`config.mk`:
```
export PLATFORM = ihp-sg13g2
export DESIGN_NAME = gray_counter_bank
export DESIGN_NICKNAME = d
export VERILOG_FILES = /design/src/rtl/gray_counter_bank.sv
export SDC_FILE = /design/constraint.sdc
export NUM_CORES = 1
export LEC_CHECK = 0
export BUFFER_PORTS_ARGS = -buffer_cell sg13g2_buf_2
export CAP_MARGIN = 5
export CELL_PAD_IN_SITES_DETAIL_PLACEMENT = 1
export CELL_PAD_IN_SITES_GLOBAL_PLACEMENT = 1
export CORE_MARGIN = 30
export CORE_UTILIZATION = 40
export DETAILED_ROUTE_END_ITERATION = 10
export GPL_ROUTABILITY_DRIVEN = 0
export HOLD_SLACK_MARGIN = 0.08
export PLACE_DENSITY_LB_ADDON = 0.1
export SKIP_LAST_GASP = 1
export SLEW_MARGIN = 40
export SYNTH_ARGS = -nofsm -noshare
export SYNTH_HDL_FRONTEND = slang
export SYNTH_SLANG_ARGS = --single-unit
```
`constraint.sdc`:
```
create_clock -name CLK -period 3 [get_ports CLK]
set_clock_uncertainty 0.2 [all_clocks]
set_input_delay 0.45 -clock CLK [delete_from_list [all_inputs] [get_ports CLK]]
set_output_delay 0.45 -clock CLK [all_outputs]
set_load 0.005 [all_outputs]
```
`src/rtl/gray_counter_bank.sv`:
```
// Bank of NUM_CH up/down counters, stored in binary and readable/writable in
// Gray or binary. One packed response per command through a single-entry buffer.
module gray_counter_bank #(
  parameter int WIDTH    = 4,
  parameter int NUM_CH   = 4,
  parameter int SATURATE = 0,
  localparam int CH_BITS = (NUM_CH > 1) ? $clog2(NUM_CH) : 1,
  localparam int REQ_W   = 3 + CH_BITS + WIDTH,
  localparam int IND_W   = 2 + REQ_W
) (
  input  logic             CLK,
  input  logic             RST,
  input  logic             request_enq__ENA,
  input  logic [REQ_W-1:0] request_enq_v,
  output logic             request_enq__RDY,
  output logic             indication_enq__ENA,
  output logic [IND_W-1:0] indication_enq_v,
  input  logic             indication_enq__RDY
);

  typedef enum logic [2:0] {
    OP_INCR   = 3'd0,
    OP_DECR   = 3'd1,
    OP_RDGRAY = 3'd2,
    OP_WRGRAY = 3'd3,
    OP_RDBIN  = 3'd4,
    OP_WRBIN  = 3'd5,
    OP_CLRALL = 3'd6,
    OP_RSVD   = 3'd7
  } op_e;

  typedef enum logic [1:0] {
    ST_OK        = 2'd0,
    ST_WRAPPED   = 2'd1,
    ST_SATURATED = 2'd2,
    ST_ERROR     = 2'd3
  } status_e;

  typedef struct packed {
    status_e              status;
    op_e                  op;
    logic [CH_BITS-1:0]   ch;
    logic [WIDTH-1:0]     data;
  } resp_t;

  localparam logic [CH_BITS:0] NUM_CH_V = (CH_BITS + 1)'(NUM_CH);

  function automatic logic [WIDTH-1:0] bin2gray(input logic [WIDTH-1:0] b);
    return b ^ (b >> 1);
  endfunction

  function automatic logic [WIDTH-1:0] gray2bin(input logic [WIDTH-1:0] g);
    logic [WIDTH-1:0] b;
    b[WIDTH-1] = g[WIDTH-1];
    for (int i = WIDTH - 2; i >= 0; i--) begin
      b[i] = b[i+1] ^ g[i];
    end
    return b;
  endfunction

  logic [WIDTH-1:0]   cnt_q [NUM_CH];
  logic [WIDTH-1:0]   cnt_d [NUM_CH];
  logic               resp_valid_q, resp_valid_d;
  resp_t              resp_q, resp_d;

  op_e                req_op;
  logic [CH_BITS-1:0] req_ch;
  logic [WIDTH-1:0]   req_data;
  logic               ch_ok;
  logic [CH_BITS-1:0] ch_idx;
  logic [WIDTH-1:0]   cur, cur_inc, cur_dec;
  logic               accept, drain;

  assign req_op   = op_e'(request_enq_v[REQ_W-1 -: 3]);
  assign req_ch   = request_enq_v[WIDTH +: CH_BITS];
  assign req_data = request_enq_v[WIDTH-1:0];

  // Out-of-range channels are steered to index 0 so the read mux never
  // leaves the array; such commands are turned into ERROR below anyway.
  assign ch_ok   = {1'b0, req_ch} < NUM_CH_V;
  assign ch_idx  = ch_ok ? req_ch : '0;
  assign cur     = cnt_q[ch_idx];
  assign cur_inc = cur + WIDTH'(1);
  assign cur_dec = cur - WIDTH'(1);

  assign request_enq__RDY    = !resp_valid_q || indication_enq__RDY;
  assign indication_enq__ENA = resp_valid_q && indication_enq__RDY;
  assign indication_enq_v    = resp_q;
  assign accept              = request_enq__ENA && request_enq__RDY;
  assign drain               = resp_valid_q && indication_enq__RDY;

  // NOTE: every signal driven here gets a default first, so no path can
  // leave one unassigned and infer a latch.
  always_comb begin
    cnt_d        = cnt_q;
    resp_d       = resp_q;
    resp_valid_d = resp_valid_q && !drain;

    if (accept) begin
      resp_valid_d  = 1'b1;
      resp_d.status = ST_OK;
      resp_d.op     = req_op;
      resp_d.ch     = req_ch;
      resp_d.data   = '0;

      if (!ch_ok && req_op != OP_CLRALL) begin
        resp_d.status = ST_ERROR;
      end else begin
        case (req_op)
          OP_INCR: begin
            if (cur == '1) begin
              if (SATURATE != 0) begin
                resp_d.status = ST_SATURATED;
                resp_d.data   = bin2gray(cur);
              end else begin
                resp_d.status = ST_WRAPPED;
                cnt_d[ch_idx] = '0;
              end
            end else begin
              cnt_d[ch_idx] = cur_inc;
              resp_d.data   = bin2gray(cur_inc);
            end
          end
          OP_DECR: begin
            if (cur == '0) begin
              if (SATURATE != 0) begin
                resp_d.status = ST_SATURATED;
              end else begin
                resp_d.status = ST_WRAPPED;
                cnt_d[ch_idx] = '1;
                resp_d.data   = bin2gray('1);
              end
            end else begin
              cnt_d[ch_idx] = cur_dec;
              resp_d.data   = bin2gray(cur_dec);
            end
          end
          OP_RDGRAY: resp_d.data = bin2gray(cur);
          OP_WRGRAY: begin
            cnt_d[ch_idx] = gray2bin(req_data);
            resp_d.data   = req_data;
          end
          OP_RDBIN:  resp_d.data = cur;
          OP_WRBIN: begin
            cnt_d[ch_idx] = req_data;
            resp_d.data   = req_data;
          end
          OP_CLRALL: begin
            for (int i = 0; i < NUM_CH; i++) cnt_d[i] = '0;
          end
          default:   resp_d.status = ST_ERROR;
        endcase
      end
    end
  end

  // NOTE: the counter array is a handful of flops rather than a RAM, so it
  // is reset like any other register; non-blocking updates keep every
  // register sampling the same pre-edge values.
  always_ff @(posedge CLK or posedge RST) begin
    if (RST) begin
      for (int i = 0; i < NUM_CH; i++) cnt_q[i] <= '0;
      resp_valid_q <= 1'b0;
      resp_q       <= '0;
    end else begin
      cnt_q        <= cnt_d;
      resp_valid_q <= resp_valid_d;
      resp_q       <= resp_d;
    end
  end

endmodule

```
==> flow_metrics.env, run 1 <==
export IMPL_portBuffers=25
export IMPL_yosysWarnings=1
export IMPL_path_class="in2reg"
export IMPL_rsz0062_at_grt="false"
export IMPL_synth_top_area_share_pct=38.77
export IMPL_hold_class="reg2reg"
export IMPL_wl_mm=8.277
export IMPL_wl_metal3_mm=3.964
export IMPL_num_antenna_cells=0
export IMPL_crit_buf_inv=3
export IMPL_initial_core_util_pct=41.67
export IMPL_finalHoldViolCount=0
export IMPL_cts_buffer_depth=2
export IMPL_relSlewSlack_pct=86.76
export IMPL_wl_per_cell_um=30.10
export IMPL_crit_top_cell="buf_1"
export IMPL_grt_max_degree=9
export IMPL_drv_fanout=0
export IMPL_maxCapViolations=0
export IMPL_nets=290
export IMPL_required_ns=2.89
export IMPL_worstMarginPinSlew_ns=0.3319
export IMPL_cts_resized=0
export IMPL_ctsHoldBuffers=0
export IMPL_synth_cells=240
export IMPL_die_area_mm2=0.02373
export IMPL_layout_commonest_cell="dfrbpq_1"
export IMPL_p_total_w=0.001096
export IMPL_end_kind="flip-flop"
export IMPL_drc=0
export IMPL_yosys_area_top_type="dfrbpq_1"
export IMPL_outcome="finished, final reports clean"
export IMPL_max_stage_delay_ns=0.33
export IMPL_slew_violations=0
export IMPL_ir_worst_vdd_mv=1.364
export IMPL_clk_latency_ns=0.21
export IMPL_metal2_length_mm=4.274
export IMPL_die_h_um=154.1
export IMPL_wl_metal4_um=37
export IMPL_worstPathMaxFanout=7
export IMPL_grt_pass1_vias=1915
export IMPL_grt_pass1_wl_mm=12.72
export IMPL_path_cells="buf_2 -> buf_1 -> mux4_1 -> buf_1 -> nand2_1 -> xnor2_1 -> a21oi_1 -> a21o_1 -> mux2_1"
export IMPL_multi_input_area_mm2=0.001974
export IMPL_ys_ff_latch=28
export IMPL_antenna_found_initial=0
export IMPL_overflow=0
export IMPL_syn_num_nets=253
export IMPL_drt_initial_drc_count=92
export IMPL_cts_inserted_buffers=5
export IMPL_netlist_cell_type_count=28
export IMPL_cts_htree_levels=2
export IMPL_synth_ff_type="dfrbpq_1"
export IMPL_cp_slowest_cell="mux4_1"
export IMPL_first_pass_iters=4
export IMPL_vias_per_cell=6.625
export IMPL_fillers=621
export IMPL_drive_above_1_share_pct=11.27
export IMPL_antenna_left=0
export IMPL_syn_area_mm2=0.003538
export IMPL_period_minus_slack_ns=1.976
export IMPL_cts_tree="done"
export IMPL_startpoint_type="primary input"
export IMPL_cts_sinks=28
export IMPL_setup_tns_ns=0
export IMPL_synth_area_per_cell_um2=14.74
export IMPL_cts_clk_slew_worst_paths_ns=0.05
export IMPL_dp_hpwl_mm=6.612
export IMPL_critPathTopFamily="multiplexers"
export IMPL_cts_root_buf="buf_4"
export IMPL_core_area_mm2=0.008491
export IMPL_final_cell_mix="dfrbpq_1, buf_2, o21ai_1, nand2_1"
export IMPL_power_leakage_nw=280.4
export IMPL_num_vias=1822
export IMPL_ys_seq_area_share_pct=38.77
export IMPL_regArea_mm2=0.001372
export IMPL_core_rowCount=24
export IMPL_synthTopCellsByArea="dfrbpq_1, o21ai_1, a21oi_1, mux4_1, nand2_1"
export IMPL_pin_count=26
export IMPL_finalSetupViolCount=0
export IMPL_syn_to_final_growth_pct=8.923
export IMPL_fmax_ghz=0.5060
export IMPL_nWellTaps=0
export IMPL_critPathArrivalTime_ns=1.86
export IMPL_finalCritPeriodShare_pct=65.87
export IMPL_power_per_cell_area_mw_per_mm2=284.5
export IMPL_die_w_um=154.1
export IMPL_groute_usage_overall_pct=4.720
export IMPL_postCtsSetupRepairBufs=0
==> worst register-to-register path, delay by kind of cell, from the launching register on <==
| kind | cells | stage delay, ns |
|---|---|---|
| multiplexers | 2 | 0.38 |
| flip-flops | 1 | 0.26 |
| AO/OA/AOI/OAI | 2 | 0.22 |
| buffers and inverters | 1 | 0.18 |
| XOR/XNOR | 1 | 0.17 |
| AND/OR/NAND/NOR | 1 | 0.16 |
==> cells in the mapped netlist, drive strengths merged, types with 3 or more instances <==
master and instances:
inv 14, nor2b 5, xor2 3, mux4 4, buf 13, a21o 6, nand2 21, a221oi 6
nor3 8, and2 10, a21oi 20, or2 4, nand2b 8, nand3 8, mux2 8, o21ai 21
nand4 3, xnor2 9, nor2 20, dfrbpq 28, a22oi 13
==> cell families (layout without fill, tap and decap cells) <==
group	count (synthesis)	count (layout)	synth area share, %
XOR/XNOR	12	12	4.924
flip-flops	28	28	38.77
multiplexers	12	12	8.411
buffers and inverters	27	62	5.437
AND/OR/NAND/NOR	95	95	23.34
AO/OA/AOI/OAI	66	66	19.12
==> registers in the layout, summed over array words and instances (netlist names) <==
register,cells
indication_enq_v,11
resp_valid_q,1
cnt_q,16
==> per-stage QoR <==
stage	std cells	hold slack, ns	cell area (um2)	worst slack (ns)	util [%]
2_1_floorplan	240	0.06226	3538	1.237	-
3_3_place_gp	270	0.07013	3781	0.8830	44.53
3_5_place_dp	270	0.07505	3781	0.8227	44.53
4_1_cts	275	0.08873	3854	1.043	45.38
5_1_grt	275	0.1055	3854	0.9665	45.38
6_report	275	0.08371	3854	1.024	45.38
==> metal layers <==
layer | global-route usage, % | part of all wire (%)
Metal5 | 0 | 0.012
Metal4 | 0 | 0.45
Metal3 | 8.024 | 48
Metal2 | 11.19 | 52
==> worst paths after layout <==
kind,endpoint,slack (ns),from,cells after the start
min,indication_enq_v[4]$_DFFE_PP0P_,0.08,indication_enq_v[4]$_DFFE_PP0P_,2
max in group asynchronous,cnt_q[4]$_DFFE_PP0P_,1.69,RST,4
max,cnt_q[14]$_DFFE_PP0P_,1.02,request_enq_v[5],9
min in group asynchronous,resp_valid_q$_DFF_PP0_,0.43,RST,2
min reg2reg,indication_enq_v[4]$_DFFE_PP0P_,0.08,indication_enq_v[4]$_DFFE_PP0P_,2
max reg2reg,cnt_q[14]$_DFFE_PP0P_,1.33,cnt_q[5]$_DFFE_PP0P_,7
==> power breakdown <==
part	internal, W	switching [W]
logic	0.000135	0.000163
registers	0.000610	0.0000384
clock network	0.0000620	0.0000880
total	0.000807	0.000289
==> final cells by class <==
class | instances | area share (%)
multi-input cells | 185 | 51.22
repair buffers | 43 | 9.322
flip-flops and latches | 28 | 35.59
clock buffers | 5 | 1.883
inverters | 14 | 1.977
Power figures use the tool's default switching activity.
==> inputs of run 2 (changes only) <==
Settings changed: ABC_AREA set to 1.
Clock period 3 ns to 1.6 ns, I/O delays scaled along.
==> run 2 against run 1 <==
Effect of this change:
- count of clock-buffer cells in the layout is the same
- power up 97%
- final cell count grew 57%
- register-to-register slack got worse by 1.3 ns
- wire length is 23% higher
- worst hold slack gained 0.0078 ns
- flip-flop and latch count did not move
- clock power grew 75%
- combinational power up 130%
- critical endpoint is now cnt_q[11]$_DFFE_PP0P_
- non-clock buffer count is 82 higher
==> flow_metrics.env, run 2 <==
export IMPL_synth_simple_area_share_pct=38.70
export IMPL_die_area_mm2=0.02439
export IMPL_multi_input_area_mm2=0.002032
export IMPL_worstMarginPinSlew_ns=0.2433
export IMPL_finalHoldViolCount=0
export IMPL_synth_comb_area_leader="simple AND/OR/NAND/NOR gates"
export IMPL_cts_clk_slew_worst_paths_ns=0.05
export IMPL_fmax_ghz=0.6415
export IMPL_relSlewSlack_pct=90.30
export IMPL_num_vias=2374
export IMPL_ys_ff_latch=28
export IMPL_synth_xor_area_share_pct=0.7847
export IMPL_slew_violations=0
export IMPL_core_area_mm2=0.009027
export IMPL_setup_tns_ns=0
export IMPL_largest_reg_flops=16
export IMPL_path_class="in2reg"
export IMPL_synthTopCellsByArea="dfrbpq_1, nand2_1, o21ai_1, nor2_1, nand3_1"
export IMPL_yosysWarnings=1
export IMPL_die_w_um=156.2
export IMPL_ys_seq_area_share_pct=37.08
export IMPL_top_register="cnt_q"
export IMPL_grt_max_degree=9
export IMPL_hold_path_startpoint="request_enq_v[7]"
export IMPL_finalSetupViolCount=0
export IMPL_yosys_area_top_type="dfrbpq_1"
export IMPL_syn_to_final_growth_pct=28.25
export IMPL_synth_top_area_share_pct=37.08
export IMPL_holdPathStages=3
export IMPL_drv_fanout=0
export IMPL_cts_tree="done"
export IMPL_outcome="finished, final reports clean"
export IMPL_reg2regPathDepth=14
export IMPL_clk_latency_ns=0.20
export IMPL_whs_ns=0.09149
export IMPL_wl_per_cell_um=23.45
export IMPL_power_per_cell_area_mw_per_mm2=455.1
export IMPL_pin_count=26
export IMPL_synth_area_per_cell_um2=12.05
export IMPL_period_minus_slack_ns=1.559
export IMPL_first_pass_iters=4
export IMPL_synth_ff_type="dfrbpq_1"
export IMPL_r2r_slack_ns=0.06
export IMPL_synth_most_common_cell="nand2_1"
export IMPL_maxCapViolations=0
export IMPL_startpoint_type="primary input"
export IMPL_post_place_ws_ns=-0.2591
export IMPL_dp_hpwl_mm=8.386
export IMPL_regToRegEndpoint="cnt_q[11]$_DFFE_PP0P_"
export IMPL_synth_common_cells="nand2_1, nor2_1, inv_1"
export IMPL_die_h_um=156.2
export IMPL_initial_core_util_pct=40.98
export IMPL_grt_pass1_wl_mm=15.62
export IMPL_utilization_pct=52.56
export IMPL_required_ns=1.49
export IMPL_netlist_cell_type_count=25
export IMPL_syn_area_mm2=0.003700
export IMPL_drt_initial_drc_count=108
export IMPL_core_rowCount=25
export IMPL_fin_ws_ns=0.04116
export IMPL_synth_cells=307
export IMPL_critPathArrivalTime_ns=1.45
export IMPL_cts_sinks=28
export IMPL_muxShareOfSynthArea_pct=0.4905
export IMPL_power_leakage_nw=237.6
export IMPL_final_cell_mix="buf_1, nand2_1, inv_1"
export IMPL_fillers=739
export IMPL_cts_buffer_depth=2
export IMPL_cts_inserted_buffers=5
export IMPL_grt_pass1_vias=2510
export IMPL_num_antenna_cells=0
export IMPL_syn_num_nets=320
export IMPL_ir_worst_vdd_mv=5.369
export IMPL_layout_commonest_cell="buf_1"
export IMPL_worstPathMaxFanout=8
export IMPL_end_kind="flip-flop"
export IMPL_vias_per_cell=5.483
export IMPL_r2r_start="cnt_q[5]$_DFFE_PP0P_"
export IMPL_antenna_found_initial=0
export IMPL_nWellTaps=0
export IMPL_drc=0
export IMPL_cts_htree_levels=2
export IMPL_wl_mm=10.15
export IMPL_rsz0062_at_grt="true"
export IMPL_antenna_left=0
export IMPL_hold_class="in2reg"
export IMPL_finalCritPeriodShare_pct=97.43
export IMPL_groute_usage_overall_pct=5.629
export IMPL_synth_compound_area_share_pct=13.43
export IMPL_portBuffers=25
export IMPL_drive_above_1_share_pct=18.01
export IMPL_cts_root_buf="buf_4"
export IMPL_nets=448
export IMPL_overflow=0
export IMPL_regArea_mm2=0.001379
export IMPL_hold_path_end="indication_enq_v[7]$_DFFE_PP0P_"
==> run 2: where the power goes <==
group,internal (W),total (W),switching (W)
clock,0.000116,0.000263,0.000147
combinational,0.000294,0.000679,0.000384
sequential,0.00115,0.00122,0.0000663
total,0.00156,0.00216,0.000597
==> run 2: final cells by class <==
class / count / share of cell area [%]
multi-input combinational: 235 / 42.83
sequential: 28 / 29.06
timing repair buffer: 125 / 21.45
inverter: 40 / 5.124
clock buffer: 5 / 1.530
==> run 2: kinds of logic after synthesis <==
| logic type | Yosys count |
|---|---|
| multiplexers | 1 |
| buffers and inverters | 44 |
| flip-flops | 28 |
| AO/OA/AOI/OAI | 53 |
| XOR/XNOR | 2 |
| AND/OR/NAND/NOR | 179 |
==> run 2: metrics by stage <==
stage	total power [W]	std cells	cell area (um2)
2_1_floorplan	0.001547	307	3700
3_3_place_gp	0.001829	416	4471
3_5_place_dp	0.001847	416	4471
4_1_cts	0.002114	424	4583
5_1_grt	0.002281	433	4745
6_report	0.002159	433	4745
==> run 2: layer usage <==
metal | up-vias | GRT usage, % | routed length, um
Metal5 | - | 0 | 0
Metal4 | 0 | 0 | 373
Metal3 | 39 | 9.130 | 4405
Metal2 | 1070 | 13.90 | 5373
Metal1 | 1265 | - | -
==> run 2: worst max path at each step <==
stage	start	end	slack [ns]
global route	cnt_q[5]$_DFFE_PP0P_	cnt_q[10]$_DFFE_PP0P_	-0.05
detailed placement	request_enq_v[5]	cnt_q[10]$_DFFE_PP0P_	-0.26
floorplan	request_enq_v[5]	cnt_q[9]$_DFFE_PP0P_	0.09
finish	request_enq_v[4]	cnt_q[11]$_DFFE_PP0P_	0.04
global placement	request_enq_v[5]	cnt_q[10]$_DFFE_PP0P_	-0.21
CTS	request_enq_v[5]	cnt_q[10]$_DFFE_PP0P_	0.003
==> run 2: critical path, cell delays in order <==
cell and delay [ns]:
buf_4 0.09, buf_1 0.08, inv_2 0.04, nand3_1 0.05, nand2_2 0.06, buf_1 0.07, inv_1 0.04, nand2_1 0.13
nor2_2 0.11, nand2_2 0.08, nand2_1 0.04, nand2_1 0.06, nand2_1 0.06, nand3_1 0.10, buf_4 0.11, nand2_1 0.03
a21oi_1 0.06
==> run 2: timing repair <==
action                                  in CTS  in global routing
hold endpoints to repair                     1                  0
endpoints found under the setup margin       4                 17
pin swaps                                    1                  8
resized for setup                            0                 26
setup buffers                                1                 10
hold buffers                                 2                  0
==> inputs of run 3 (changes only) <==
--- a/config.mk
+++ b/config.mk
@@ -13,4 +13,5 @@
 export CORE_MARGIN = 30
 export CORE_UTILIZATION = 40
+export CTS_BUF_LIST = sg13g2_buf_4
 export DETAILED_ROUTE_END_ITERATION = 10
 export GPL_ROUTABILITY_DRIVEN = 0
==> constraint.sdc (replaced) <==
create_clock -name CLK -period 1.6 [get_ports CLK]
set_clock_uncertainty 0.2 [all_clocks]
set_input_delay 0.08 -clock CLK [delete_from_list [all_inputs] [get_ports CLK]]
set_output_delay 0.08 -clock CLK [all_outputs]
set_load 0.005 [all_outputs]
==> run 3 against run 2 <==
Effect of this change:
- register-to-register slack gained 0.02 ns
- sequential share of layout area grew 0.31 points
- global-route usage shrank 0.053 points
- core utilization shrank 0.76 points
- wire length shrank 0.24%
- critical endpoint unchanged
- highest routed layer is now Metal5
==> flow_metrics.env, run 3 (synthesis gave the netlist of run 2 again) <==
export IMPL_end_kind="flip-flop"
export IMPL_worstPathMaxFanout=6
export IMPL_cts_buffer_depth=2
export IMPL_grt_max_degree=9
export IMPL_die_w_um=156.2
export IMPL_antenna_found_initial=0
export IMPL_maxCapViolations=0
export IMPL_cts_inserted_buffers=5
export IMPL_syn_to_final_growth_pct=26.39
export IMPL_required_ns=1.48
export IMPL_relSlewSlack_pct=89.60
export IMPL_r2r_slack_ns=0.08
export IMPL_num_vias=2361
export IMPL_vias_per_cell=5.745
export IMPL_dp_hpwl_mm=8.243
export IMPL_stdcell_count=411
export IMPL_finalCritPeriodShare_pct=95.00
export IMPL_die_area_mm2=0.02439
export IMPL_period_minus_slack_ns=1.520
export IMPL_overflow=0
export IMPL_cts_sinks=28
export IMPL_drv_fanout=0
export IMPL_critPathArrivalTime_ns=1.40
export IMPL_antenna_left=0
export IMPL_whs_ns=0.09469
export IMPL_finalSetupViolCount=0
export IMPL_startpoint_type="primary input"
export IMPL_drc=0
export IMPL_placedCellCount=389
export IMPL_outcome="finished, final reports clean"
export IMPL_nWellTaps=0
export IMPL_path_class="in2reg"
export IMPL_layout_commonest_cell="nand2_1"
export IMPL_initial_core_util_pct=40.98
export IMPL_pin_count=26
export IMPL_setup_tns_ns=0
export IMPL_clk_latency_ns=0.20
export IMPL_finalHoldViolCount=0
export IMPL_cts_root_buf="buf_4"
export IMPL_portBuffers=25
export IMPL_grt_use_metal4_pct=0
export IMPL_worstMarginPinSlew_ns=0.2609
export IMPL_nets=426
export IMPL_drive_above_1_share_pct=18.00
export IMPL_grtUsagemetal2_pct=13.92
export IMPL_p_total_w=0.002149
export IMPL_power_leakage_nw=249.0
export IMPL_power_per_cell_area_mw_per_mm2=459.5
export IMPL_slew_violations=0
export IMPL_cts_htree_levels=2
export IMPL_grt_pass1_vias=2456
export IMPL_core_area_mm2=0.009027
export IMPL_wl_per_cell_um=24.64
export IMPL_wl_mm=10.13
export IMPL_num_antenna_cells=0
export IMPL_ir_worst_vdd_mv=5.103
export IMPL_top_register="cnt_q"
export IMPL_die_h_um=156.2
export IMPL_hold_class="reg2reg"
export IMPL_groute_usage_overall_pct=5.576
export IMPL_largest_reg_flops=16
export IMPL_first_pass_iters=4
export IMPL_busiest_layer="Metal2"
export IMPL_grt_pass1_wl_mm=15.50
export IMPL_cts_clk_slew_worst_paths_ns=0.05
export IMPL_gr_usage_metal3_pct=8.927
export IMPL_core_rowCount=25
export IMPL_final_cell_mix="nand2_1, buf_1, inv_1"
export IMPL_cts_tree="done"
export IMPL_fmax_ghz=0.6579
export IMPL_drt_initial_drc_count=131
[run 3: changes by cell type in the layout (fill, tap and decap cells not counted), sizes merged]
cell         change
buf             -32
dlygate4sd3     +10
[run 3: final cells by class]
class / count / area [um2]
clock buffer: 5 / 72.58
multi-input combinational: 235 / 2038
inverter: 40 / 239.5
sequential: 28 / 1374
timing repair buffer: 103 / 952.6
fill: 709 / 4351
[run 3: stage by stage]
step	setup WS (ns)	cell area [um2]	util [%]
after floorplan	0.2471	3700	-
after global placement	-0.02687	4289	47.52
after detailed placement	-0.1014	4289	47.52
after CTS	0.01059	4558	50.49
after global routing	-0.009806	4676	51.80
final	0.08003	4676	51.80
[run 3: critical path, stage by stage]
cell           delay (ns)
buf_2                0.09
dlygate4sd3_1        0.39
inv_1                0.08
nor3_2               0.06
nor2_2               0.07
buf_2                0.13
buf_1                0.11
nand3_1              0.09
nand3_1              0.05
buf_4                0.11
nand2_1              0.05
a21oi_1              0.08
[run 3: timing repair]
item | 4_1_cts | 5_1_grt
setup buffers | 0 | 5
gates resized for setup | 0 | 18
hold endpoints to repair | 18 | 0
endpoints found under the setup margin | 0 | 16
hold buffers | 12 | 0
[run 3: per-layer routing]
metal / vias to the layer above / wire (um) / share of wire (%)
Metal1: 1225 / - / -
Metal2: 1097 / 5378 / 53
Metal3: 37 / 4491 / 44
Metal4: 2 / 248 / 2.4
Metal5: - / 10 / 0.099
[run 3: path summary, 6_finish.rpt]
check                                           startpoint                              end  cells after the start
setup / recovery                          request_enq_v[8]            cnt_q[11]$_DFFE_PP0P_                     12
hold / removal             indication_enq_v[7]$_DFFE_PP0P_  indication_enq_v[7]$_DFFE_PP0P_                      2
setup reg to reg                      cnt_q[8]$_DFFE_PP0P_            cnt_q[11]$_DFFE_PP0P_                     12
hold reg to reg            indication_enq_v[7]$_DFFE_PP0P_  indication_enq_v[7]$_DFFE_PP0P_                      2
max in group asynchronous                              RST  indication_enq_v[2]$_DFFE_PP0P_                      4
min in group asynchronous                              RST             cnt_q[8]$_DFFE_PP0P_                      3
[run 3: power breakdown]
| group | internal (W) | total (W) | switching, W |
|---|---|---|---|
| logic | 0.000289 | 0.000661 | 0.000372 |
| clock network | 0.000116 | 0.000268 | 0.000152 |
| registers | 0.00115 | 0.00122 | 0.0000716 |
| total | 0.00155 | 0.00215 | 0.000596 |
